This run uses the ASAP7 PDK with modified .lib files. The gates' delay, capacitance and power values were changed, so the results differ from those of the original ASAP7. The other PDK files (.lef, .gds, wire RC) are unchanged.

$ cat src/rtl/dmem_stream_arbiter.sv
// dmem_stream_arbiter
// Shares one single-ported DMem bank between four strided requesters
// (0 = store 1, 1 = store 2, 2 = load 1, 3 = load 2). In IDLE it picks a
// requester round-robin and latches that requester's base, stride and
// length. In RUN it steps one address stream onto the bank, one beat per
// cycle in which the owner's I_Valid is high.
//
// Ports:
//   clock, reset       rising-edge clock, async active-low reset
//   I_Req[3:0]         level request per requester
//   I_Base/I_Stride    per-requester start address / increment (ADDR_W each)
//   I_Length           per-requester beat count (LEN_W each)
//   I_Valid[3:0]       per-beat enable of the owning requester
//   O_Grant/O_Done     one-hot pulses at stream start / after last beat
//   O_Busy             stream active
//   O_Mem_Req/We/Addr  bank access, write for requesters 0/1
//   O_Mem_Sel          owning requester index, for data muxing
//
// state  | meaning
// IDLE   | no stream active, arbitrating each cycle
// RUN    | stream owned by sel, beat whenever I_Valid[sel] is high

module dmem_stream_arbiter #(
   parameter int ADDR_W = 10,
   parameter int LEN_W  = 10
) (
   input  logic                  clock,
   input  logic                  reset,
   input  logic [3:0]            I_Req,
   input  logic [4*ADDR_W-1:0]   I_Base,
   input  logic [4*ADDR_W-1:0]   I_Stride,
   input  logic [4*LEN_W-1:0]    I_Length,
   input  logic [3:0]            I_Valid,
   output logic [3:0]            O_Grant,
   output logic [3:0]            O_Done,
   output logic                  O_Busy,
   output logic                  O_Mem_Req,
   output logic                  O_Mem_We,
   output logic [ADDR_W-1:0]     O_Mem_Addr,
   output logic [1:0]            O_Mem_Sel
);

   typedef enum logic {S_IDLE, S_RUN} state_t;

   state_t             state;
   logic [1:0]         rr_ptr;
   logic [1:0]         sel;
   logic [ADDR_W-1:0]  addr;
   logic [ADDR_W-1:0]  stride;
   logic [LEN_W-1:0]   remaining;

   logic               arb_hit;
   logic [1:0]         arb_idx;
   logic [1:0]         cand;
   logic [LEN_W-1:0]   arb_len;
   logic               beat;

   // Scan from the farthest offset down so the nearest set bit after
   // rr_ptr is the one left standing.
   always_comb begin
      arb_hit = 1'b0;
      arb_idx = rr_ptr;
      cand    = rr_ptr;
      for (int k = 3; k >= 0; k--) begin
         cand = rr_ptr + 2'(k);
         if (I_Req[cand]) begin
            arb_hit = 1'b1;
            arb_idx = cand;
         end
      end
   end

   assign arb_len = I_Length[arb_idx*LEN_W +: LEN_W];
   assign beat    = (state == S_RUN) && I_Valid[sel];

   assign O_Mem_Req  = beat;
   assign O_Mem_We   = (state == S_RUN) && !sel[1];
   assign O_Mem_Addr = addr;
   assign O_Mem_Sel  = sel;

   always_ff @(posedge clock or negedge reset) begin
      if (!reset) begin
         state     <= S_IDLE;
         rr_ptr    <= '0;
         sel       <= '0;
         addr      <= '0;
         stride    <= '0;
         remaining <= '0;
         O_Grant   <= '0;
         O_Done    <= '0;
         O_Busy    <= 1'b0;
      end else begin
         O_Grant <= '0;
         O_Done  <= '0;
         case (state)
            S_IDLE: begin
               if (arb_hit) begin
                  sel       <= arb_idx;
                  addr      <= I_Base[arb_idx*ADDR_W +: ADDR_W];
                  stride    <= I_Stride[arb_idx*ADDR_W +: ADDR_W];
                  remaining <= arb_len;
                  rr_ptr    <= arb_idx + 2'd1;
                  O_Grant   <= 4'b0001 << arb_idx;
                  // Zero-length streams complete on the spot and never touch the bank.
                  if (arb_len == '0) begin
                     O_Done <= 4'b0001 << arb_idx;
                  end else begin
                     state  <= S_RUN;
                     O_Busy <= 1'b1;
                  end
               end
            end
            S_RUN: begin
               if (beat) begin
                  addr      <= addr + stride;
                  remaining <= remaining - LEN_W'(1);
                  if (remaining == LEN_W'(1)) begin
                     state  <= S_IDLE;
                     O_Busy <= 1'b0;
                     O_Done <= 4'b0001 << sel;
                  end
               end
            end
            default: state <= S_IDLE;
         endcase
      end
   end

endmodule

$ cat config.mk
export PLATFORM = asap7
export DESIGN_NAME = dmem_stream_arbiter
export DESIGN_NICKNAME = d
export VERILOG_FILES = /design/src/rtl/dmem_stream_arbiter.sv
export SDC_FILE = /design/constraint.sdc
export NUM_CORES = 1
export LEC_CHECK = 0
export BUFFER_PORTS_ARGS = -buffer_cell BUFx2_ASAP7_75t_R
export CORE_MARGIN = 1
export CORE_UTILIZATION = 54
export CORNER = WC
export CTS_BUF_LIST = BUFx4_ASAP7_75t_R
export CTS_CLUSTER_DIAMETER = 8
export DETAILED_ROUTE_END_ITERATION = 16
export PLACE_DENSITY = 0.85
export SLEW_MARGIN = 20
export SYNTH_ARGS = -nofsm -noshare
export SYNTH_HDL_FRONTEND = slang
export SYNTH_SLANG_ARGS = --single-unit
export WC_NLDM_LIB_FILES = /design/modified/asap7sc7p5t_AO_RVT_SS_nldm_211120.lib /design/modified/asap7sc7p5t_INVBUF_RVT_SS_nldm_220122.lib /design/modified/asap7sc7p5t_OA_RVT_SS_nldm_211120.lib /design/modified/asap7sc7p5t_SIMPLE_RVT_SS_nldm_211120.lib /design/modified/asap7sc7p5t_SEQ_RVT_SS_nldm_220123.lib
$ cat constraint.sdc
# times in ps, capacitances in fF
create_clock -name clock -period 770 [get_ports clock]
set_clock_uncertainty 20 [all_clocks]
set_input_delay 77 -clock clock [delete_from_list [all_inputs] [get_ports clock]]
set_output_delay 77 -clock clock [all_outputs]
set_load 2 [all_outputs]
$ cat asap7_excerpts/config.mk
# Excerpt of asap7/config.mk
# The design's config.mk overrides what is set with ?=.
export DONT_USE_CELLS          = *x1p*_ASAP7* *xp*_ASAP7*
export DONT_USE_CELLS          += SDF* ICG*
export MIN_ROUTING_LAYER       ?= M2
export MIN_CLK_ROUTING_LAYER   ?= M4
export MAX_ROUTING_LAYER       ?= M7
$ cat asap7_excerpts/tech.lef
# Excerpt of asap7/lef/asap7_tech_1x_201209.lef
LAYER M1
  TYPE ROUTING ;
  DIRECTION VERTICAL ;
  PITCH 0.036 ;
  WIDTH 0.018 ;
END M1
LAYER M2
  TYPE ROUTING ;
  DIRECTION HORIZONTAL ;
  WIDTH 0.018 ;
  PITCH 0.045 0.036 ;
END M2
LAYER M3
  TYPE ROUTING ;
  DIRECTION VERTICAL ;
  PITCH 0.036 ;
  WIDTH 0.018 ;
END M3
LAYER M4
  TYPE ROUTING ;
  DIRECTION HORIZONTAL ;
  PITCH 0.048 ;
  WIDTH 0.024 ;
END M4
LAYER M5
  TYPE ROUTING ;
  DIRECTION VERTICAL ;
  PITCH 0.048 ;
  WIDTH 0.024 ;
END M5
LAYER M6
  TYPE ROUTING ;
  DIRECTION HORIZONTAL ;
  PITCH 0.064 ;
  WIDTH 0.032 ;
END M6
LAYER M7
  TYPE ROUTING ;
  DIRECTION VERTICAL ;
  PITCH 0.064 ;
  WIDTH 0.032 ;
  TYPE ROUTING ;
  DIRECTION VERTICAL ;
END M7
# Excerpt of asap7/lef/asap7sc7p5t_28_R_1x_220121a.lef
SITE asap7sc7p5t
  CLASS CORE ;
  SIZE 0.054 BY 0.270 ;
END asap7sc7p5t
$ cat asap7_excerpts/setRC.tcl
# Excerpt of asap7/setRC.tcl
# Resistance in kohm and capacitance in fF, per um of wire. Final timing uses extracted values instead.
set_layer_rc -layer M2 -resistance 4.62311E-02 -capacitance 1.84542E-01
set_layer_rc -layer M3 -resistance 3.63251E-02 -capacitance 1.53955E-01
set_layer_rc -layer M4 -resistance 2.03083E-02 -capacitance 1.89434E-01
set_layer_rc -layer M5 -resistance 1.93005E-02 -capacitance 1.71593E-01
set_layer_rc -layer M6 -resistance 1.18619E-02 -capacitance 1.76146E-01
set_layer_rc -layer M7 -resistance 1.25311E-02 -capacitance 1.47030E-01
set_wire_rc -signal -resistance 3.23151E-02 -capacitance 1.73323E-01
set_wire_rc -clock -resistance 5.13971E-02 -capacitance 1.44549E-01
$ cat asap7_excerpts/modified/cells.lib
/* modified .lib: these are not the original PDK's values */
/* Excerpt of the modified library that the flow read. Cells: for some kinds of gate, the type with
   the most instances after synthesis of run 1. Some cells of the worst setup path after layout of
   run 1 are included. Delay tables are given for some arcs of that path, cut to the rows and
   columns near its slews and loads. Of an arc's conditions, only those that set its delay on the
   path are kept. The other tables are samples, cut to their first index points. Units and nominal
   conditions, the same in each file, are given once. Other cells, attributes and tables are
   omitted. */
/* /design/modified/asap7sc7p5t_AO_RVT_SS_nldm_211120.lib (modified) */
library (asap7sc7p5t_AO_RVT_SS_nldm_211120) {
  delay_model : table_lookup;
  capacitive_load_unit (1,ff);
  leakage_power_unit : "1pW";
  time_unit : "1ps";
  voltage_unit : "1V";
  nom_voltage : 0.63;
  lu_table_template (delay_template_7x7_x1) {
    variable_1 : input_net_transition;
    variable_2 : total_output_net_capacitance;
  }
  power_lut_template (power_template_7x7_x1) {
    variable_1 : input_transition_time;
    variable_2 : total_output_net_capacitance;
  }
  cell (AO21x1_ASAP7_75t_R) {
    area : 0.08748;
    leakage_power () {
      value : 1116.9;
    }
    pin (Y) {
      direction : output;
      function : "(A1 * A2) + (B)";
      max_capacitance : 46.08;
      timing () {
        related_pin : "B";
        timing_sense : positive_unate;
        timing_type : combinational;
        when : "(!A1 * A2)";
        cell_rise (delay_template_7x7_x1) {
          index_1 ("20, 40");
          index_2 ("0.72, 1.44");
          values ( \
            "25.2536, 30.2261", \
            "30.9836, 36.0266" \
          );
        }
      }
      internal_power () {
        related_pin : "B";
        when : "(!A1 * !A2)";
        rise_power (power_template_7x7_x1) {
          index_1 ("5, 10, 20");
          index_2 ("0.72, 1.44, 2.88");
          values ( \
            "0.104861, 0.108301, 0.110929", \
            "0.101823, 0.105396, 0.108273", \
            "0.0962384, 0.0993999, 0.10298" \
          );
        }
      }
    }
    pin (A1) {
      direction : input;
      capacitance : 0.488781;
    }
    pin (A2) {
      direction : input;
      capacitance : 0.501839;
    }
    pin (B) {
      direction : input;
      capacitance : 0.502684;
    }
  }
}
/* /design/modified/asap7sc7p5t_INVBUF_RVT_SS_nldm_220122.lib (modified) */
library (asap7sc7p5t_INVBUF_RVT_SS_nldm_211120) {
  lu_table_template (delay_template_7x7_x1) {
    variable_1 : input_net_transition;
    variable_2 : total_output_net_capacitance;
  }
  cell (BUFx2_ASAP7_75t_R) {
    area : 0.0729;
    leakage_power () {
      value : 1206.98;
    }
    pin (Y) {
      direction : output;
      function : "A";
      max_capacitance : 92.16;
      timing () {
        related_pin : "A";
        timing_sense : positive_unate;
        timing_type : combinational;
        cell_rise (delay_template_7x7_x1) {
          index_1 ("160, 320");
          index_2 ("5.76, 11.52, 23.04");
          values ( \
            "57.44, 71.5777, 99.2385", \
            "72.6305, 86.5815, 114.266" \
          );
        }
      }
    }
    pin (A) {
      direction : input;
      capacitance : 0.511565;
    }
  }
  cell (INVx1_ASAP7_75t_R) {
    area : 0.04374;
    leakage_power () {
      value : 473.796;
    }
    pin (Y) {
      direction : output;
      function : "!A";
      max_capacitance : 46.08;
      timing () {
        related_pin : "A";
        timing_sense : negative_unate;
        timing_type : combinational;
        cell_rise (delay_template_7x7_x1) {
          index_1 ("5, 10, 20");
          index_2 ("0.72, 1.44, 2.88");
          values ( \
            "11.8239, 17.4017, 28.4157", \
            "13.9295, 19.5459, 30.5724", \
            "18.0999, 23.8343, 34.8856" \
          );
        }
      }
    }
    pin (A) {
      direction : input;
      capacitance : 0.54404;
    }
  }
}
/* /design/modified/asap7sc7p5t_OA_RVT_SS_nldm_211120.lib (modified) */
library (asap7sc7p5t_OA_RVT_SS_nldm_211120) {
  lu_table_template (delay_template_7x7_x1) {
    variable_1 : input_net_transition;
    variable_2 : total_output_net_capacitance;
  }
  cell (OA211x2_ASAP7_75t_R) {
    area : 0.11664;
    pin (Y) {
      direction : output;
      function : "(A1 * B * C) + (A2 * B * C)";
      max_capacitance : 92.16;
      timing () {
        related_pin : "B";
        timing_sense : positive_unate;
        timing_type : combinational;
        when : "(A1 * !A2 * C)";
        cell_rise (delay_template_7x7_x1) {
          index_1 ("5, 10, 20, 40");
          index_2 ("1.44, 2.88");
          values ( \
            "45.4669, 53.0663", \
            "47.103, 54.7342", \
            "50.1948, 57.8182", \
            "56.2593, 63.8593" \
          );
        }
      }
    }
    pin (A1) {
      direction : input;
      capacitance : 0.452518;
    }
    pin (A2) {
      direction : input;
      capacitance : 0.481403;
    }
    pin (B) {
      direction : input;
      capacitance : 0.364942;
    }
    pin (C) {
      direction : input;
      capacitance : 0.375156;
    }
  }
  cell (OAI21x1_ASAP7_75t_R) {
    area : 0.11664;
    leakage_power () {
      value : 1412.82;
    }
    pin (Y) {
      direction : output;
      function : "(!A1 * !A2) + (!B)";
      max_capacitance : 46.08;
    }
    pin (A1) {
      direction : input;
      capacitance : 1.02824;
    }
    pin (A2) {
      direction : input;
      capacitance : 0.874367;
    }
    pin (B) {
      direction : input;
      capacitance : 1.16756;
    }
  }
}
/* /design/modified/asap7sc7p5t_SIMPLE_RVT_SS_nldm_211120.lib (modified) */
library (asap7sc7p5t_SIMPLE_RVT_SS_nldm_211120) {
  lu_table_template (delay_template_7x7_x1) {
    variable_1 : input_net_transition;
    variable_2 : total_output_net_capacitance;
  }
  power_lut_template (power_template_7x7_x1) {
    variable_1 : input_transition_time;
    variable_2 : total_output_net_capacitance;
  }
  cell (AND2x2_ASAP7_75t_R) {
    area : 0.08748;
    pin (Y) {
      direction : output;
      function : "(A * B)";
      max_capacitance : 92.16;
      timing () {
        related_pin : "A";
        timing_sense : positive_unate;
        timing_type : combinational;
        cell_rise (delay_template_7x7_x1) {
          index_1 ("40, 80, 160");
          index_2 ("2.88, 5.76, 11.52");
          values ( \
            "36.4145, 44.9166, 61.05", \
            "43.0279, 51.6839, 67.8433", \
            "52.3285, 61.1816, 77.3964" \
          );
        }
      }
    }
    pin (A) {
      direction : input;
      capacitance : 0.389322;
    }
    pin (B) {
      direction : input;
      capacitance : 0.426638;
    }
  }
  cell (AND3x1_ASAP7_75t_R) {
    area : 0.08748;
    leakage_power () {
      value : 1236.4;
    }
    pin (Y) {
      direction : output;
      function : "(A * B * C)";
      max_capacitance : 46.08;
      internal_power () {
        related_pin : "C";
        rise_power (power_template_7x7_x1) {
          index_1 ("5, 10, 20");
          index_2 ("0.72, 1.44, 2.88");
          values ( \
            "0.127618, 0.132361, 0.137237", \
            "0.124573, 0.12921, 0.134081", \
            "0.12033, 0.124674, 0.12944" \
          );
        }
      }
    }
    pin (A) {
      direction : input;
      capacitance : 0.477341;
    }
    pin (B) {
      direction : input;
      capacitance : 0.444686;
    }
    pin (C) {
      direction : input;
      capacitance : 0.443998;
    }
  }
  cell (MAJx2_ASAP7_75t_R) {
    area : 0.13122;
    leakage_power () {
      value : 2771.37;
    }
    pin (Y) {
      direction : output;
      function : "(A * B) + (A * C) + (B * C)";
      max_capacitance : 92.16;
      timing () {
        related_pin : "A";
        timing_sense : positive_unate;
        timing_type : combinational;
        cell_rise (delay_template_7x7_x1) {
          index_1 ("5, 10");
          index_2 ("1.44, 2.88, 5.76");
          values ( \
            "36.4665, 43.2394, 54.9682", \
            "38.2207, 44.9748, 56.7178" \
          );
        }
      }
    }
    pin (A) {
      direction : input;
      capacitance : 0.483616;
    }
    pin (B) {
      direction : input;
      capacitance : 0.91022;
    }
    pin (C) {
      direction : input;
      capacitance : 0.76788;
    }
  }
  cell (NAND2x1_ASAP7_75t_R) {
    area : 0.08748;
    leakage_power () {
      value : 744.527;
    }
    pin (Y) {
      direction : output;
      function : "(!A) + (!B)";
      max_capacitance : 46.08;
    }
    pin (A) {
      direction : input;
      capacitance : 0.767666;
    }
    pin (B) {
      direction : input;
      capacitance : 0.767289;
    }
  }
  cell (NAND2x2_ASAP7_75t_R) {
    area : 0.1458;
    pin (Y) {
      direction : output;
      function : "(!A) + (!B)";
      max_capacitance : 92.16;
      timing () {
        related_pin : "A";
        timing_sense : negative_unate;
        timing_type : combinational;
        cell_rise (delay_template_7x7_x1) {
          index_1 ("10, 20, 40");
          index_2 ("23.04, 46.08");
          values ( \
            "82.0422, 152.24", \
            "85.4857, 155.662", \
            "92.6258, 163.031" \
          );
        }
      }
    }
    pin (A) {
      direction : input;
      capacitance : 1.48671;
    }
    pin (B) {
      direction : input;
      capacitance : 1.58609;
    }
  }
  cell (NOR2x1_ASAP7_75t_R) {
    area : 0.08748;
    leakage_power () {
      value : 879.144;
    }
    pin (Y) {
      direction : output;
      function : "(!A * !B)";
      max_capacitance : 46.08;
      timing () {
        related_pin : "A";
        timing_sense : negative_unate;
        timing_type : combinational;
        cell_rise (delay_template_7x7_x1) {
          index_1 ("5, 10");
          index_2 ("0.72, 1.44, 2.88");
          values ( \
            "11.853, 15.8056, 23.6245", \
            "13.2403, 17.2222, 25.0732" \
          );
        }
      }
    }
    pin (A) {
      direction : input;
      capacitance : 0.874391;
    }
    pin (B) {
      direction : input;
      capacitance : 0.888758;
    }
  }
  cell (OR3x1_ASAP7_75t_R) {
    area : 0.08748;
    leakage_power () {
      value : 684.992;
    }
    pin (Y) {
      direction : output;
      function : "(A) + (B) + (C)";
      max_capacitance : 46.08;
      timing () {
        related_pin : "A";
        timing_sense : positive_unate;
        timing_type : combinational;
        cell_rise (delay_template_7x7_x1) {
          index_1 ("5, 10, 20");
          index_2 ("0.72, 1.44, 2.88");
          values ( \
            "14.8231, 18.5783, 25.7741", \
            "16.1669, 19.9406, 27.1703", \
            "18.8468, 22.6005, 29.748" \
          );
        }
      }
    }
    pin (A) {
      direction : input;
      capacitance : 0.549179;
    }
    pin (B) {
      direction : input;
      capacitance : 0.510903;
    }
    pin (C) {
      direction : input;
      capacitance : 0.511424;
    }
  }
  cell (TIEHIx1_ASAP7_75t_R) {
    area : 0.04374;
    leakage_power () {
      value : 1.01567;
    }
    pin (H) {
      direction : output;
      function : "1";
    }
  }
  cell (XNOR2x2_ASAP7_75t_R) {
    area : 0.16038;
    leakage_power () {
      value : 3607.96;
    }
    pin (Y) {
      direction : output;
      function : "(A * B) + (!A * !B)";
      max_capacitance : 92.16;
      timing () {
        related_pin : "A";
        timing_sense : positive_unate;
        timing_type : combinational;
        when : "B";
        cell_rise (delay_template_7x7_x1) {
          index_1 ("5, 10, 20");
          index_2 ("1.44, 2.88, 5.76");
          values ( \
            "23.8472, 28.2482, 35.8523", \
            "24.8368, 29.2394, 36.8443", \
            "26.7874, 31.1819, 38.7892" \
          );
        }
      }
    }
    pin (A) {
      direction : input;
      capacitance : 0.595446;
    }
    pin (B) {
      direction : input;
      capacitance : 0.566802;
    }
  }
}
/* /design/modified/asap7sc7p5t_SEQ_RVT_SS_nldm_220123.lib (modified) */
library (asap7sc7p5t_SEQ_RVT_SS_nldm_220123) {
  lu_table_template (delay_template_7x7) {
    variable_1 : input_net_transition;
    variable_2 : total_output_net_capacitance;
  }
  power_lut_template (passive_power_template_7x1) {
    variable_1 : input_transition_time;
  }
  cell (DFFASRHQNx1_ASAP7_75t_R) {
    area : 0.37908;
    leakage_power () {
      value : 2722.99;
    }
    pin (QN) {
      direction : output;
      function : "IQN";
      max_capacitance : 46.08;
      timing () {
        related_pin : "CLK";
        timing_sense : non_unate;
        timing_type : rising_edge;
        cell_fall (delay_template_7x7) {
          index_1 ("20, 40, 80");
          index_2 ("2.88, 5.76, 11.52");
          values ( \
            "126.942, 150.774, 188.686", \
            "134.963, 158.778, 196.73", \
            "147.784, 171.624, 209.582" \
          );
        }
      }
    }
    pin (CLK) {
      direction : input;
      capacitance : 0.351525;
      internal_power () {
        when : "(!D * !RESETN * !SETN * !QN)";
        rise_power (passive_power_template_7x1) {
          index_1 ("5, 10, 20");
          values ( \
            "0.265335, 0.26337, 0.260258" \
          );
        }
      }
    }
    pin (D) {
      direction : input;
      capacitance : 0.427527;
    }
    pin (RESETN) {
      direction : input;
      capacitance : 0.57026;
    }
    pin (SETN) {
      direction : input;
      capacitance : 0.831392;
    }
    ff (IQN,IQNN) {
      clear : "!SETN";
      clocked_on : "CLK";
      next_state : "!D";
      preset : "!RESETN";
    }
  }
}
# results with the modified .lib
Word level (Yosys, flattened, before mapping)
Cells that the tools add are included.

Bits in registers: 44. Bits of input ports: 130. Output and inout port bits: 23. Word-level logic and storage cells: 80.

$add $sub $neg: 6. Multiply operators: 1. Order comparisons: 5. Equal/unequal tests: 5. Shifts and indexed selects: 5. Mux-type cells: 41. Bitwise gates (word level): 1. Reductions and logical operators: 7.

Operator list (count): $shiftx A40 B7 Y10 (3); $mux W10 (4); $pmux W10 S2 (2); $mux W4 (6); $mux W1 (17); $lt A2 B3 Y1 const B (5); $add A10 B10 Y10 (1); $bmux W1 S2 (5); $eq A10 B1 Y1 const B (1); $logic_not A10 Y1 (1); $sub A10 B1 Y10 const B (1); $mux W2 (4); $pmux W4 S2 (1); $shl A1 B2 Y4 const A (2); $ne A2 B2 Y1 const B (3); $mul A2 B3 Y5 const B (1); $add A2 B1 Y2 const B (2); $add A2 B2 Y2 const B (2); $pmux W1 S2 (2); $reduce_and A2 Y1 (2); $reduce_and A4 Y1 (1); $logic_and A1 B1 Y1 (2); $ne A2 B1 Y1 const B (1); $logic_not A1 Y1 (1); $not A1 Y1 (1).

Depth between registers and ports, before layout
Gate-level depths: netlist of run 1.

Depth after elaboration: 13. Depth in mapped cells: 10. Depth with buffers taken out: 9.

Worst setup path before layout of run 1
No wires, ideal clock.

Path type: register -> register. Start: reg addr[1] (netlist: O_Mem_Addr[1]). End: reg addr[8] (netlist: O_Mem_Addr[8]). Setup time: 39.7 ps. Arrival time: 510.5 ps. Data required time: 710.3 ps. Path slack: 199.8 ps. Cell stages (with the launch flop): 10. Buffers on the path: 0. Period minus slack after synthesis: 570.2 ps. Cells stage by stage: DFFASRHQNx1 -> INVx1 -> FAx1 -> OAI21x1 -> AO221x1 -> AO222x2 -> AOI21x1 -> OA211x2 -> AO21x1 -> AO21x1.

Word-level cells in the longest chain between the ends: 3.

RTL lines: from (decl) (line 48) `logic [ADDR_W-1:0] addr;`; from (signal assigned) (line 99) `addr <= I_Base[arb_idx*ADDR_W +: ADDR_W];`; from (signal assigned) (line 115) `addr <= addr + stride;`; $add A10 B10 Y10 (line 115); $mux W10 (line 114) `if (beat) begin`; $pmux W10 S2 (line 95) `case (state)`.

No other way between the ends. The select of a mux whose other input is x is not followed. A chain may end at the register's enable or synchronous reset.

Worst setup path after layout of run 1
Start: reg rr_ptr[0]. End: reg addr[4] (netlist: O_Mem_Addr[4]).

Word-level cells in the longest chain between the ends: 11. Elaborated cells between the ends (all ways): 25. Classes of those cells: add/sub: 3; mul: 1; eq/ne: 1; shift: 1; mux: 18; reduce/logical: 1.

RTL lines: from (decl) (line 46) `logic [1:0] rr_ptr;`; from (signal assigned) (line 102) `rr_ptr <= arb_idx + 2'd1;`; $add A2 B2 Y2 (line 65) `cand = rr_ptr + 2'(k);`; $bmux W1 S2 (line 66) `if (I_Req[cand]) begin`; $mux W1 (not written as such) (line 66); $mux W2 (4 in series) (line 66); $mul A2 B3 Y5 (line 99); $shiftx A40 B7 Y10 (line 99); $mux W10 (line 97) `if (arb_hit) begin`; $pmux W10 S2 (line 95).

Parallel ways exist; a longest one is shown, timed or not. The select of a mux whose other input is x is not followed.

Cells and area after synthesis of run 1, for the excerpt's cell types
Instances and area: AO21x1 (count 63, total area 5.511 um^2); AND3x1 (count 45, total area 3.937 um^2); DFFASRHQNx1 (count 44, total area 16.680 um^2); AND2x2 (count 41, total area 3.587 um^2); BUFx2 (count 40, total area 2.916 um^2); INVx1 (count 37, total area 1.618 um^2); OAI21x1 (count 15, total area 1.750 um^2); OA211x2 (count 14, total area 1.633 um^2); NOR2x1 (count 14, total area 1.225 um^2); OR3x1 (count 11, total area 0.962 um^2); NAND2x1 (count 10, total area 0.875 um^2); XNOR2x2 (count 7, total area 1.123 um^2); MAJx2 (count 2, total area 0.262 um^2); NAND2x2 (count 1, total area 0.146 um^2); TIEHIx1 (count 1, total area 0.044 um^2); types not in the excerpt (28) (count 116, total area 15.951 um^2); all cells (count 461, total area 58.218 um^2).

Worst setup path after layout of run 1, arc by arc
With extracted wires. A load is pins plus wire; the timer also models wire resistance, so a delay can differ from the table's value at that load.

Path type: register -> register. Clock arrival at the launching flip-flop: 61.4 ps.

Arcs: DFFASRHQNx1 (arc CLK->QN, transitions rise->fall, input wire delay 0.0 ps, input slew 28.8 ps, fanout 5, load capacitance 4.32 fF, cell delay 142.3 ps); AO21x1 (arc A1->Y, transitions fall->fall, input wire delay 0.1 ps, input slew 88.7 ps, fanout 1, load capacitance 0.50 fF, cell delay 49.1 ps); AO221x2 (arc C->Y, transitions fall->fall, input wire delay 0.0 ps, input slew 15.3 ps, fanout 2, load capacitance 2.07 fF, cell delay 60.6 ps); NAND2x2 (arc A->Y, transitions fall->rise, input wire delay 0.1 ps, input slew 27.9 ps, fanout 38, load capacitance 24.02 fF, cell delay 84.0 ps); BUFx2 (arc A->Y, transitions rise->rise, input wire delay 16.2 ps, input slew 192.5 ps, fanout 12, load capacitance 7.68 fF, cell delay 64.6 ps); AND2x2 (arc A->Y, transitions rise->rise, input wire delay 0.3 ps, input slew 49.7 ps, fanout 6, load capacitance 3.33 fF, cell delay 39.3 ps); AO221x1 (arc A2->Y, transitions rise->rise, input wire delay 0.2 ps, input slew 30.8 ps, fanout 1, load capacitance 0.54 fF, cell delay 43.1 ps); AO21x1 (arc B->Y, transitions rise->rise, input wire delay 0.0 ps, input slew 20.6 ps, fanout 1, load capacitance 0.63 fF, cell delay 24.8 ps); OA211x2 (arc B->Y, transitions rise->rise, input wire delay 0.1 ps, input slew 16.5 ps, fanout 1, load capacitance 0.54 fF, cell delay 44.4 ps).

Arrival time: 630.7 ps. Data required time: 776.7 ps. Path slack: 146.1 ps.

# results with the modified .lib
==> results of run 1 <==
## cells in the final DEF, fill, tap and decap left out, types with 5 or more instances in the layout
cell,instances
OAI21x1,15
AO32x1,8
OA211x2,14
OR2x2,7
XNOR2x2,7
AO22x1,7
NAND2x1,10
AND2x2,41
TIEHIx1,44
BUFx2,158
OA21x2,10
AO221x1,25
AOI21x1,7
NOR2x1,14
AO21x1,62
AND3x1,45
AO222x2,11
INVx1,37
OR3x1,11
BUFx4,5
DFFASRHQNx1,44
## metrics by stage
stage / std cells / power, mW / hold slack [ps] / area (sq um) / worst slack (ps)
6_report: 701 / 0.226 / 11.4 / 71.2 / 146
2_1_floorplan: 504 / 0.176 / 24.2 / 60.1 / 200
3_5_place_dp: 693 / 0.198 / 87.6 / 70.4 / 160
5_1_grt: 701 / 0.234 / 15.7 / 71.2 / 129
3_3_place_gp: 693 / 0.196 / 83.7 / 70.4 / 172
4_1_cts: 701 / 0.226 / 17.7 / 71.2 / 158
## critical path, stage by stage, from the launching register on
cell and delay (ps):
DFFASRHQNx1 142, AO21x1 49, AO221x2 61, NAND2x2 84, BUFx2 65, AND2x2 39
AO221x1 43, AO21x1 25, OA211x2 44
## cell usage after synthesis (2+ instances only)
| master | n |
|---|---|
| NOR2x1 | 14 |
| OA21x2 | 10 |
| OR2x2 | 7 |
| MAJx2 | 2 |
| AND2x2 | 41 |
| AOI22x1 | 4 |
| INVx1 | 37 |
| BUFx2 | 40 |
| NOR3x1 | 2 |
| AO32x1 | 8 |
| AND4x1 | 3 |
| AO221x1 | 26 |
| BUFx3 | 3 |
| OA222x2 | 3 |
| AO222x2 | 11 |
| AO22x1 | 7 |
| OAI21x1 | 15 |
| BUFx6f | 2 |
| AO21x1 | 63 |
| XNOR2x2 | 7 |
| DFFASRHQNx1 | 44 |
| AOI211x1 | 2 |
| OR3x1 | 11 |
| OA211x2 | 14 |
| AND3x1 | 45 |
| AO211x2 | 4 |
| AOI21x1 | 7 |
| OR4x1 | 3 |
| AO22x2 | 3 |
| NAND2x1 | 10 |
## power groups by stage
stage                     logic, mW  clock network (mW)  registers [mW]
after floorplan              0.0947                   0          0.0808
after global placement        0.113                   0          0.0828
after detailed placement      0.114                   0          0.0832
after CTS                     0.115              0.0290          0.0819
after global routing          0.120              0.0307          0.0830
final                         0.115              0.0289          0.0822
## cell type report
type | instances | area share [%]
multi-input combinational | 332 | 51.0
sequential | 44 | 23.4
timing repair buffer | 158 | 16.2
tap | 76 | 3.11
tie | 44 | 2.70
inverter | 39 | 2.48
clock buffer | 5 | 0.717
clock inverter | 3 | 0.348
## kinds of logic after synthesis
group,Yosys count,synth area share (%)
AO/OA/AOI/OAI,183,38.0
AND/OR/NAND/NOR,138,21.3
buffers and inverters,84,8.99
flip-flops,44,28.7
XOR/XNOR,8,2.20
adder cells (fa/ha/maj),3,0.801
other,1,0.0751
## final timing paths
path                                 end  cells after the start  slack (ps)           from
setup / recovery           O_Mem_Addr[4]                      8         146      rr_ptr[0]
hold / removal              remaining[5]                      1          11          reset
setup reg to reg           O_Mem_Addr[4]                      8         146      rr_ptr[0]
hold reg to reg            O_Mem_Addr[9]                      1          85  O_Mem_Addr[9]
max in group asynchronous      stride[8]                      1         667          reset
min in group clock             stride[5]                      3          53    I_Stride[5]
## routing by layer
metal	up-vias	wire length [microns]	share of wire, %	global-route usage, %
M7	-	0	0	0
M6	0	0	0	0
M5	2	80	5.2	3.43
M4	95	249	16	4.87
M3	499	720	47	23.9
M2	2775	491	32	27.4
M1	1986	-	-	-
## flip-flops by register name, indices dropped and copies added, names as in the netlist
| register | cells |
|---|---|
| O_Mem_Addr | 10 |
| remaining | 10 |
| stride | 10 |
| O_Done | 4 |
| O_Grant | 4 |
| O_Mem_Sel | 2 |
| rr_ptr | 2 |
| O_Busy | 1 |
| state | 1 |
==> metrics.txt, run 1 <==
Int Pwr=154 uW; Clock Latency Late Sink=61 ps; PwrDens=3180 nW/um^2; CORE AREA=106 sq um; sequential share of power=36.3%; 1st-pass router iterations=4; setup bufs post-CTS=0; synth top area cells=DFFASRHQNx1 29%, AO21x1 9.5%, AND3x1 6.8%; Congestion Overflow GR=0; largest net degree at the start of global routing=46; gr usage total=12.1%; CTS tree=built; relative slew slack=38.9%; Die ar.=153 sq um; WL/cell=2.20 microns; fillers=621; Synth warnings=1; Area Overhead vs Synth=22.2%; crit path launch type=flip-flop; Longest Clk Path Bufs=2; Final setup viols=0; Worst EP required=777 ps; number of max-cap violations=0; Psw=71.8 uW; Diodes inserted=0; Final Hold Viols=0; Leakage=535 nW; Synth cell types=43; antenna viol nets, final=0; crit path max fanout=38; Final Util=67.2%; #FFs+latches synth=44; register area=16.7 sq um; Post-Route WL=1540 microns; CP endpoint kind=flip-flop; first-pass GRT wire length=2420 microns; IO buf count=152; cell count after synthesis=461; Placer Congestion=0.580; mapped cell area=58.2 sq um; post_cts resized=0; VDD IR max=1.61 mV; io pins=153; combinational share of power=50.9%; TritonCTS buffer count=5; RSZ-0062 raised after global routing=false; Row Count=38; Main synth FF type=DFFASRHQNx1; Tmin final=624 ps; Die X=12.4 microns; starting density of the core=55.0%; top cell type's share of synthesized area=28.7%; Switching Share=31.7%; async set-reset flop share out of synthesis=100%; Multi-input gate area=36.3 sq um; clock slew at reported path FFs=29 ps; H-tree depth=2; sequential area share after synthesis=28.7%; clock root buffer master=BUFx4; dominant cell type by area after synthesis=DFFASRHQNx1; Max Transition Viols Final=0; vias in the first global route=5,070; CP arrival=631 ps; power share of the clock group=12.8%; Worst-Margin Slew=195 ps; f_max=1600 MHz; HPWL Detailed=1210 microns; clk sink count=44; share of cells above drive strength 1=44.6%; Vias/cell=7.64; CP Class=reg -> reg; outcome=complete, no violations; Initial DRC Count=188; setup TNS=0 ps; Final nets=755; Avg Synthesized Cell Area=0.126 sq um; HP Class=in -> async; Die H=12.4 microns; fin crit share=81.0%; CTS Hold Buffers Added=0; DRC errors left=0; vias=5,357
Power figures use the tool's default switching activity.
==> run 2, diff against run 1 <==
--- a/config.mk
+++ b/config.mk
@@ -7,12 +7,12 @@
 export LEC_CHECK = 0
 export BUFFER_PORTS_ARGS = -buffer_cell BUFx2_ASAP7_75t_R
 export CORE_MARGIN = 1
-export CORE_UTILIZATION = 54
+export CORE_UTILIZATION = 48
 export CORNER = WC
 export CTS_BUF_LIST = BUFx4_ASAP7_75t_R
 export CTS_CLUSTER_DIAMETER = 8
 export DETAILED_ROUTE_END_ITERATION = 16
-export PLACE_DENSITY = 0.85
+export PLACE_DENSITY = 0.8
 export SLEW_MARGIN = 20
 export SYNTH_ARGS = -nofsm -noshare
 export SYNTH_HDL_FRONTEND = slang
==> constraint.sdc (replaced) <==
# times in ps, capacitances in fF
create_clock -name clock -period 560 [get_ports clock]
set_clock_uncertainty 20 [all_clocks]
set_input_delay 56 -clock clock [delete_from_list [all_inputs] [get_ports clock]]
set_output_delay 56 -clock clock [all_outputs]
set_load 2 [all_outputs]
# results with the modified .lib
==> metrics.txt, run 2 (synthesized netlist as in run 1, its figures left out) <==
crit path launch type=flip-flop (unchanged); M2 WL=515 microns (was 491 microns); DP Cell Count=719 (was 693); HPWL Detailed=1280 microns (was 1210 microns); CP endpoint kind=flip-flop (unchanged); CTS tree=built (unchanged); most used cell, CP=OA211x2 (was AO21x1); Die ar.=169 sq um (was 153 sq um); RSZ-0062 raised after global routing=true (was false); RR Startpoint=rr_ptr[1] (was rr_ptr[0]); vias in the first global route=5,300 (was 5,070); M4 WL=252 microns (was 249 microns); Die H=13.0 microns (was 12.4 microns); Reg-to-Reg End=O_Mem_Addr[4] (unchanged); starting density of the core=49.2% (was 55.0%); Min Hold Slack=10.5 ps (was 11.4 ps); Vias/cell=7.59 (was 7.64); antenna viol nets, final=0 (unchanged); crit path max fanout=16 (was 38); HP Class=in -> async (unchanged); CP max-delay cell=DFFASRHQNx1 (unchanged); Initial DRC Count=147 (was 188); commonest cells after routing, fill and taps aside=179 x BUFx2, 62 x AO21x1, 45 x AND3x1, 44 x DFFASRHQNx1, 44 x TIEHIx1 (was 158 x BUFx2, 62 x AO21x1, 45 x AND3x1, 44 x DFFASRHQNx1, 44 x TIEHIx1); Worst EP required=591 ps (was 777 ps); clock root buffer master=BUFx4 (unchanged); final non-filler cell total=733 (was 701); PwrDens=4320 nW/um^2 (was 3180 nW/um^2); CP Class=reg -> reg (unchanged); Max Transition Viols Final=0 (unchanged); Diodes inserted=0 (unchanged); Post-DP Area=72.4 sq um (was 70.4 sq um); VDD IR max=2.72 mV (was 1.61 mV); Row Count=40 (was 38); final instance area=73.7 sq um (was 71.2 sq um); IO buf count=152 (unchanged); Final setup viols=0 (unchanged); io pins=153 (unchanged); clk sink count=44 (unchanged); number of max-cap violations=0 (unchanged); Area Overhead vs Synth=26.6% (was 22.2%); 1st-pass router iterations=4 (unchanged); H-tree depth=2 (unchanged); Worst-Margin Slew=203 ps (was 195 ps); Final Hold Viols=0 (unchanged); cells along the critical path=OA211x2 -> OA21x2 -> BUFx6f -> AND2x2 -> AO221x1 -> AO21x1 -> OA211x2 (was AO21x1 -> AO221x2 -> NAND2x2 -> BUFx2 -> AND2x2 -> AO221x1 -> AO21x1 -> OA211x2); CP arrival=583 ps (was 631 ps); Final WS setup=7.43 ps (was 146 ps); fin crit share=98.7% (was 81.0%); gr usage total=11.6% (was 12.1%); M3 wire length=772 microns (was 720 microns); DRC errors left=0 (unchanged); DP Worst Slack=-26.3 ps (was 160 ps); WL/cell=2.21 microns (was 2.20 microns); Leakage=569 nW (was 535 nW); Placer Congestion=0.580 (about the same); commonest non-fill, non-tap cell in the layout=BUFx2 (unchanged); relative slew slack=36.5% (was 38.9%); reg-to-reg slack, setup=7 ps (was 146 ps); Longest Clk Path Bufs=2 (unchanged); Top delay family on crit path=compound AO/OA/AOI/OAI gates (unchanged); share of cells above drive strength 1=47.3% (was 44.6%); Post-Route WL=1620 microns (was 1540 microns); Clock Latency Late Sink=61 ps (about the same); f_max=1810 MHz (was 1600 MHz); Congestion Overflow GR=0 (unchanged); clock slew at reported path FFs=30 ps (was 29 ps); Die X=13.0 microns (was 12.4 microns); vias=5,565 (was 5,357); largest net degree at the start of global routing=46 (unchanged); Tmin final=553 ps (was 624 ps); Final Power=319 uW (was 226 uW); worst reg2reg path depth=7 (was 8); Final nets=783 (was 755); TritonCTS buffer count=5 (unchanged); Buf+Inv Stages, Crit Path=1 (unchanged); CORE AREA=118 sq um (was 106 sq um); outcome=complete, no violations (unchanged); max incr delay on CP=131 ps (was 142 ps); first-pass GRT wire length=2540 microns (was 2420 microns)
==> run 2: cell types whose count changed in the layout (fill, tap and decap cells not counted), sizes merged <==
cell	delta
BUF	+28
==> run 2: repair_timing <==
action	CTS	global route
pin swaps	1	4
setup buffers	1	4
hold endpoints to repair	16	0
resized for setup	0	2
endpoints found under the setup margin	1	9
hold buffers	1	0
==> run 2: layout make-up <==
cell class | instances | area (sq um)
fillers | 677 | 44.7
multi-input cells | 332 | 36.3
flip-flops and latches | 44 | 16.7
repair buffers | 186 | 13.9
well taps | 80 | 2.33
tie cells | 44 | 1.92
inverters | 39 | 1.79
clock buffers | 5 | 0.510
clock inverters | 3 | 0.248
==> run 2: through the flow <==
| stage | TNS, ps | util (%) |
|---|---|---|
| floorplan | 0 | - |
| detailed placement | -26.3 | 61.2 |
| global placement | -12.6 | 61.2 |
| finish | 0 | 62.3 |
| global route | -12.0 | 62.3 |
| CTS | 0 | 62.0 |
==> run 2: worst max-delay path by stage <==
stage / from / to / cells after the start
detailed placement: stride[1] / O_Mem_Addr[8] / 9
floorplan: O_Mem_Addr[1] / O_Mem_Addr[8] / 9
global placement: stride[1] / O_Mem_Addr[8] / 9
CTS: rr_ptr[1] / O_Mem_Addr[4] / 7
finish: rr_ptr[1] / O_Mem_Addr[4] / 7
global route: stride[1] / O_Mem_Addr[8] / 10
==> run 2: metal layers <==
| layer | vias up | track usage, % | share of wire (%) |
|---|---|---|---|
| M1 | 2042 | - | - |
| M6 | 0 | 0 | 0 |
| M4 | 94 | 4.07 | 16 |
| M7 | - | 0 | 0 |
| M5 | 0 | 3.14 | 5.1 |
| M2 | 2916 | 25.9 | 32 |
| M3 | 513 | 23.4 | 48 |
==> run 2: worst register-to-register path, delay by kind of cell, from the launching register on <==
family          cells  stage delay [ps]
compound gates      5              314
simple gates        1               39
flops               1              131
buf+inv             1               40
==> run 2: power by group <==
group / switching, mW / internal, mW / total (mW)
logic: 0.0622 / 0.106 / 0.169
clock network: 0.0231 / 0.0173 / 0.0404
registers: 0.0155 / 0.0940 / 0.110
==> run 3, diff against run 2 <==
--- a/config.mk
+++ b/config.mk
@@ -5,9 +5,10 @@
 export SDC_FILE = /design/constraint.sdc
 export NUM_CORES = 1
 export LEC_CHECK = 0
+export ABC_AREA = 1
 export BUFFER_PORTS_ARGS = -buffer_cell BUFx2_ASAP7_75t_R
 export CORE_MARGIN = 1
-export CORE_UTILIZATION = 48
+export CORE_UTILIZATION = 49
 export CORNER = WC
 export CTS_BUF_LIST = BUFx4_ASAP7_75t_R
 export CTS_CLUSTER_DIAMETER = 8
# results with the modified .lib
==> metrics.txt, run 3 <==
CTS tree=built (unchanged); IO buf count=152 (unchanged); CP endpoint kind=flip-flop (unchanged); Diodes inserted=0 (unchanged); RSZ-0062 raised after global routing=true (unchanged); Min Hold Slack=9.11 ps (was 10.5 ps); DRC errors left=0 (unchanged); dominant cell type by area after synthesis=DFFASRHQNx1 (unchanged); Final Hold Viols=0 (unchanged); clk sink count=44 (unchanged); Placer Congestion=0.576 (was 0.580); async set-reset flop share out of synthesis=100% (unchanged); Avg Synthesized Cell Area=0.123 sq um (was 0.126 sq um); crit path max fanout=4 (was 16); Worst EP required=571 ps (was 591 ps); share of cells above drive strength 1=44.4% (was 47.3%); cell count after synthesis=525 (was 461); f_max=1750 MHz (was 1810 MHz); Vias/cell=6.50 (was 7.59); vias=5,629 (was 5,565); post-synthesis xor/xnor area fraction=5.27% (was 2.20%); Congestion Overflow GR=0 (unchanged); crit path launch type=flip-flop (unchanged); Max Transition Viols Final=0 (unchanged); commonest cells after routing, fill and taps aside=193 x BUFx2, 66 x INVx1, 57 x NAND2x1 (was 179 x BUFx2, 62 x AO21x1, 45 x AND3x1, 44 x DFFASRHQNx1, 44 x TIEHIx1); starting density of the core=49.9% (was 49.2%); outcome=finished, violations left (was complete, no violations); Final WS setup=-10.1 ps (was 7.43 ps); io pins=153 (unchanged); fin crit share=102% (was 98.7%); antenna viol nets, final=0 (unchanged); M3 wire length=836 microns (was 772 microns); Compound-Gate Fraction of Synth Area=23.5% (was 38.0%); first-pass GRT wire length=2620 microns (was 2540 microns); synth top area cells=DFFASRHQNx1 26%, NAND2x1 8.4%, NOR2x1 6.4% (was DFFASRHQNx1 29%, AO21x1 9.5%, AND3x1 6.8%); CORE AREA=129 sq um (was 118 sq um); adder-cell share of the synthesized area=0.724% (was 0.801%); M2 WL=549 microns (was 515 microns); mapped cell area=64.4 sq um (was 58.2 sq um); Initial DRC Count=103 (was 147); Die H=13.5 microns (was 13.0 microns); Area Overhead vs Synth=34.0% (was 26.6%); Final setup viols=17 (was 0); Clock Latency Late Sink=60 ps (was 61 ps); Final nets=912 (was 783); HP Class=in -> async (unchanged); HPWL Detailed=1320 microns (was 1280 microns); Synth cell types=40 (was 43); M4 WL=190 microns (was 252 microns); Main synth FF type=DFFASRHQNx1 (unchanged); TritonCTS buffer count=5 (unchanged); relative slew slack=38.6% (was 36.5%); largest net degree at the start of global routing=45 (was 46); Synth warnings=1 (unchanged); #FFs+latches synth=44 (unchanged); Worst-Margin Slew=196 ps (was 203 ps); largest family of logic cells by synthesized area=simple AND/OR/NAND/NOR gates (was compound AO/OA/AOI/OAI gates); Row Count=42 (was 40); Top Layer Used=M5 (unchanged); CP arrival=581 ps (was 583 ps); most instantiated cells after synthesis=68 x INVx1, 62 x NAND2x1, 47 x NOR2x1, 44 x DFFASRHQNx1, 43 x AO21x1 (was 63 x AO21x1, 45 x AND3x1, 44 x DFFASRHQNx1, 41 x AND2x2, 40 x BUFx2); top cell type's share of synthesized area=25.9% (was 28.7%); H-tree depth=2 (unchanged); simple-gate area share of the yosys netlist=35.1% (was 21.3%); sequential area share after synthesis=25.9% (was 28.7%); most instantiated library cell after synthesis=INVx1 (was AO21x1); Longest Clk Path Bufs=2 (unchanged); clock root buffer master=BUFx4 (unchanged); Die X=13.5 microns (was 13.0 microns); clock slew at reported path FFs=27 ps (was 30 ps); Final Util=66.8% (was 62.3%); Post-Route WL=1650 microns (was 1620 microns); failing checks=negative setup slack; commonest non-fill, non-tap cell in the layout=BUFx2 (unchanged); number of max-cap violations=0 (unchanged); Die ar.=181 sq um (was 169 sq um); gr usage total=11.2% (was 11.6%); CP Class=reg -> reg (unchanged); 1st-pass router iterations=4 (unchanged); Tmin final=570 ps (was 553 ps); vias in the first global route=5,576 (was 5,300); reg-to-reg slack, setup=-10 ps (was 7 ps); WL/cell=1.90 microns (was 2.21 microns)
-- run 3: layout make-up --
| cell class | count | area, sq um |
|---|---|---|
| fill | 660 | 42.9 |
| clock buffer | 5 | 0.510 |
| multi-input combinational | 378 | 42.2 |
| tie | 44 | 1.92 |
| timing repair buffer | 235 | 19.0 |
| clock inverter | 3 | 0.204 |
| tap | 84 | 2.45 |
| sequential | 44 | 16.7 |
| inverter | 73 | 3.35 |
-- run 3: path summary, 6_finish.rpt --
| kind | from | endpoint | depth (start not counted) |
|---|---|---|---|
| min in group clock | I_Base[28] | O_Mem_Addr[8] | 5 |
| min | reset | O_Mem_Addr[9] | 2 |
| max reg2reg | rr_ptr[0] | state | 17 |
| max | rr_ptr[0] | state | 17 |
| max in group asynchronous | reset | remaining[0] | 2 |
| min reg2reg | remaining[9] | remaining[9] | 1 |
-- run 3: kinds of logic (layout without fill, tap and decap cells) --
kind of cell             Yosys count  count (layout)
XOR/XNOR                          21              21
buffers and inverters            102             316
flip-flops                        44              44
other                              1              44
adder cells (fa/ha/maj)            3               3
AO/OA/AOI/OAI                    137             137
AND/OR/NAND/NOR                  217             217
-- run 3: what timing repair did --
action | 4_1_cts | 5_1_grt
hold buffers | 1 | 0
setup buffers | 25 | 4
pin swaps | 27 | 19
cloned | 4 | 1
hold endpoints to repair | 36 | 0
endpoints found under the setup margin | 27 | 30
resized for setup | 22 | 6
-- run 3: critical path, cell delays in order, from the launching register on --
cell and delay (ps):
DFFASRHQNx1 115, BUFx2 32, BUFx2 26, XNOR2x1 27, AOI21x1 23, NOR2x1 24
NOR2x2 14, NOR2x1 15, XOR2x2 45, BUFx3 27, NAND2x1 15, AOI21x1 21
NOR2x1 22, NAND2x1 22, NOR2x1 23, NAND3x2 27, NAND2x2 22, NAND2x2 15
-- run 3: routing by layer --
metal	GRT usage [%]	vias to the layer above
M1	-	2185
M6	0	0
M5	3.46	0
M4	2.54	66
M2	23.7	2956
M7	0	-
M3	24.4	422
-- run 3: through the flow --
stage / setup slack [ps] / area, sq um / instances / setup TNS (ps)
3_5_place_dp: -29.0 / 81.7 / 824 / -270
5_1_grt: -28.2 / 86.3 / 866 / -497
4_1_cts: -7.10 / 85.8 / 862 / -33.3
6_report: -10.1 / 86.3 / 866 / -107
2_1_floorplan: -33.7 / 66.5 / 568 / -81.6
3_3_place_gp: -14.4 / 81.7 / 824 / -104
Power of run 3 is not shown: default switching activity piles up to over one toggle a cycle in this logic, so the estimate is an artifact.
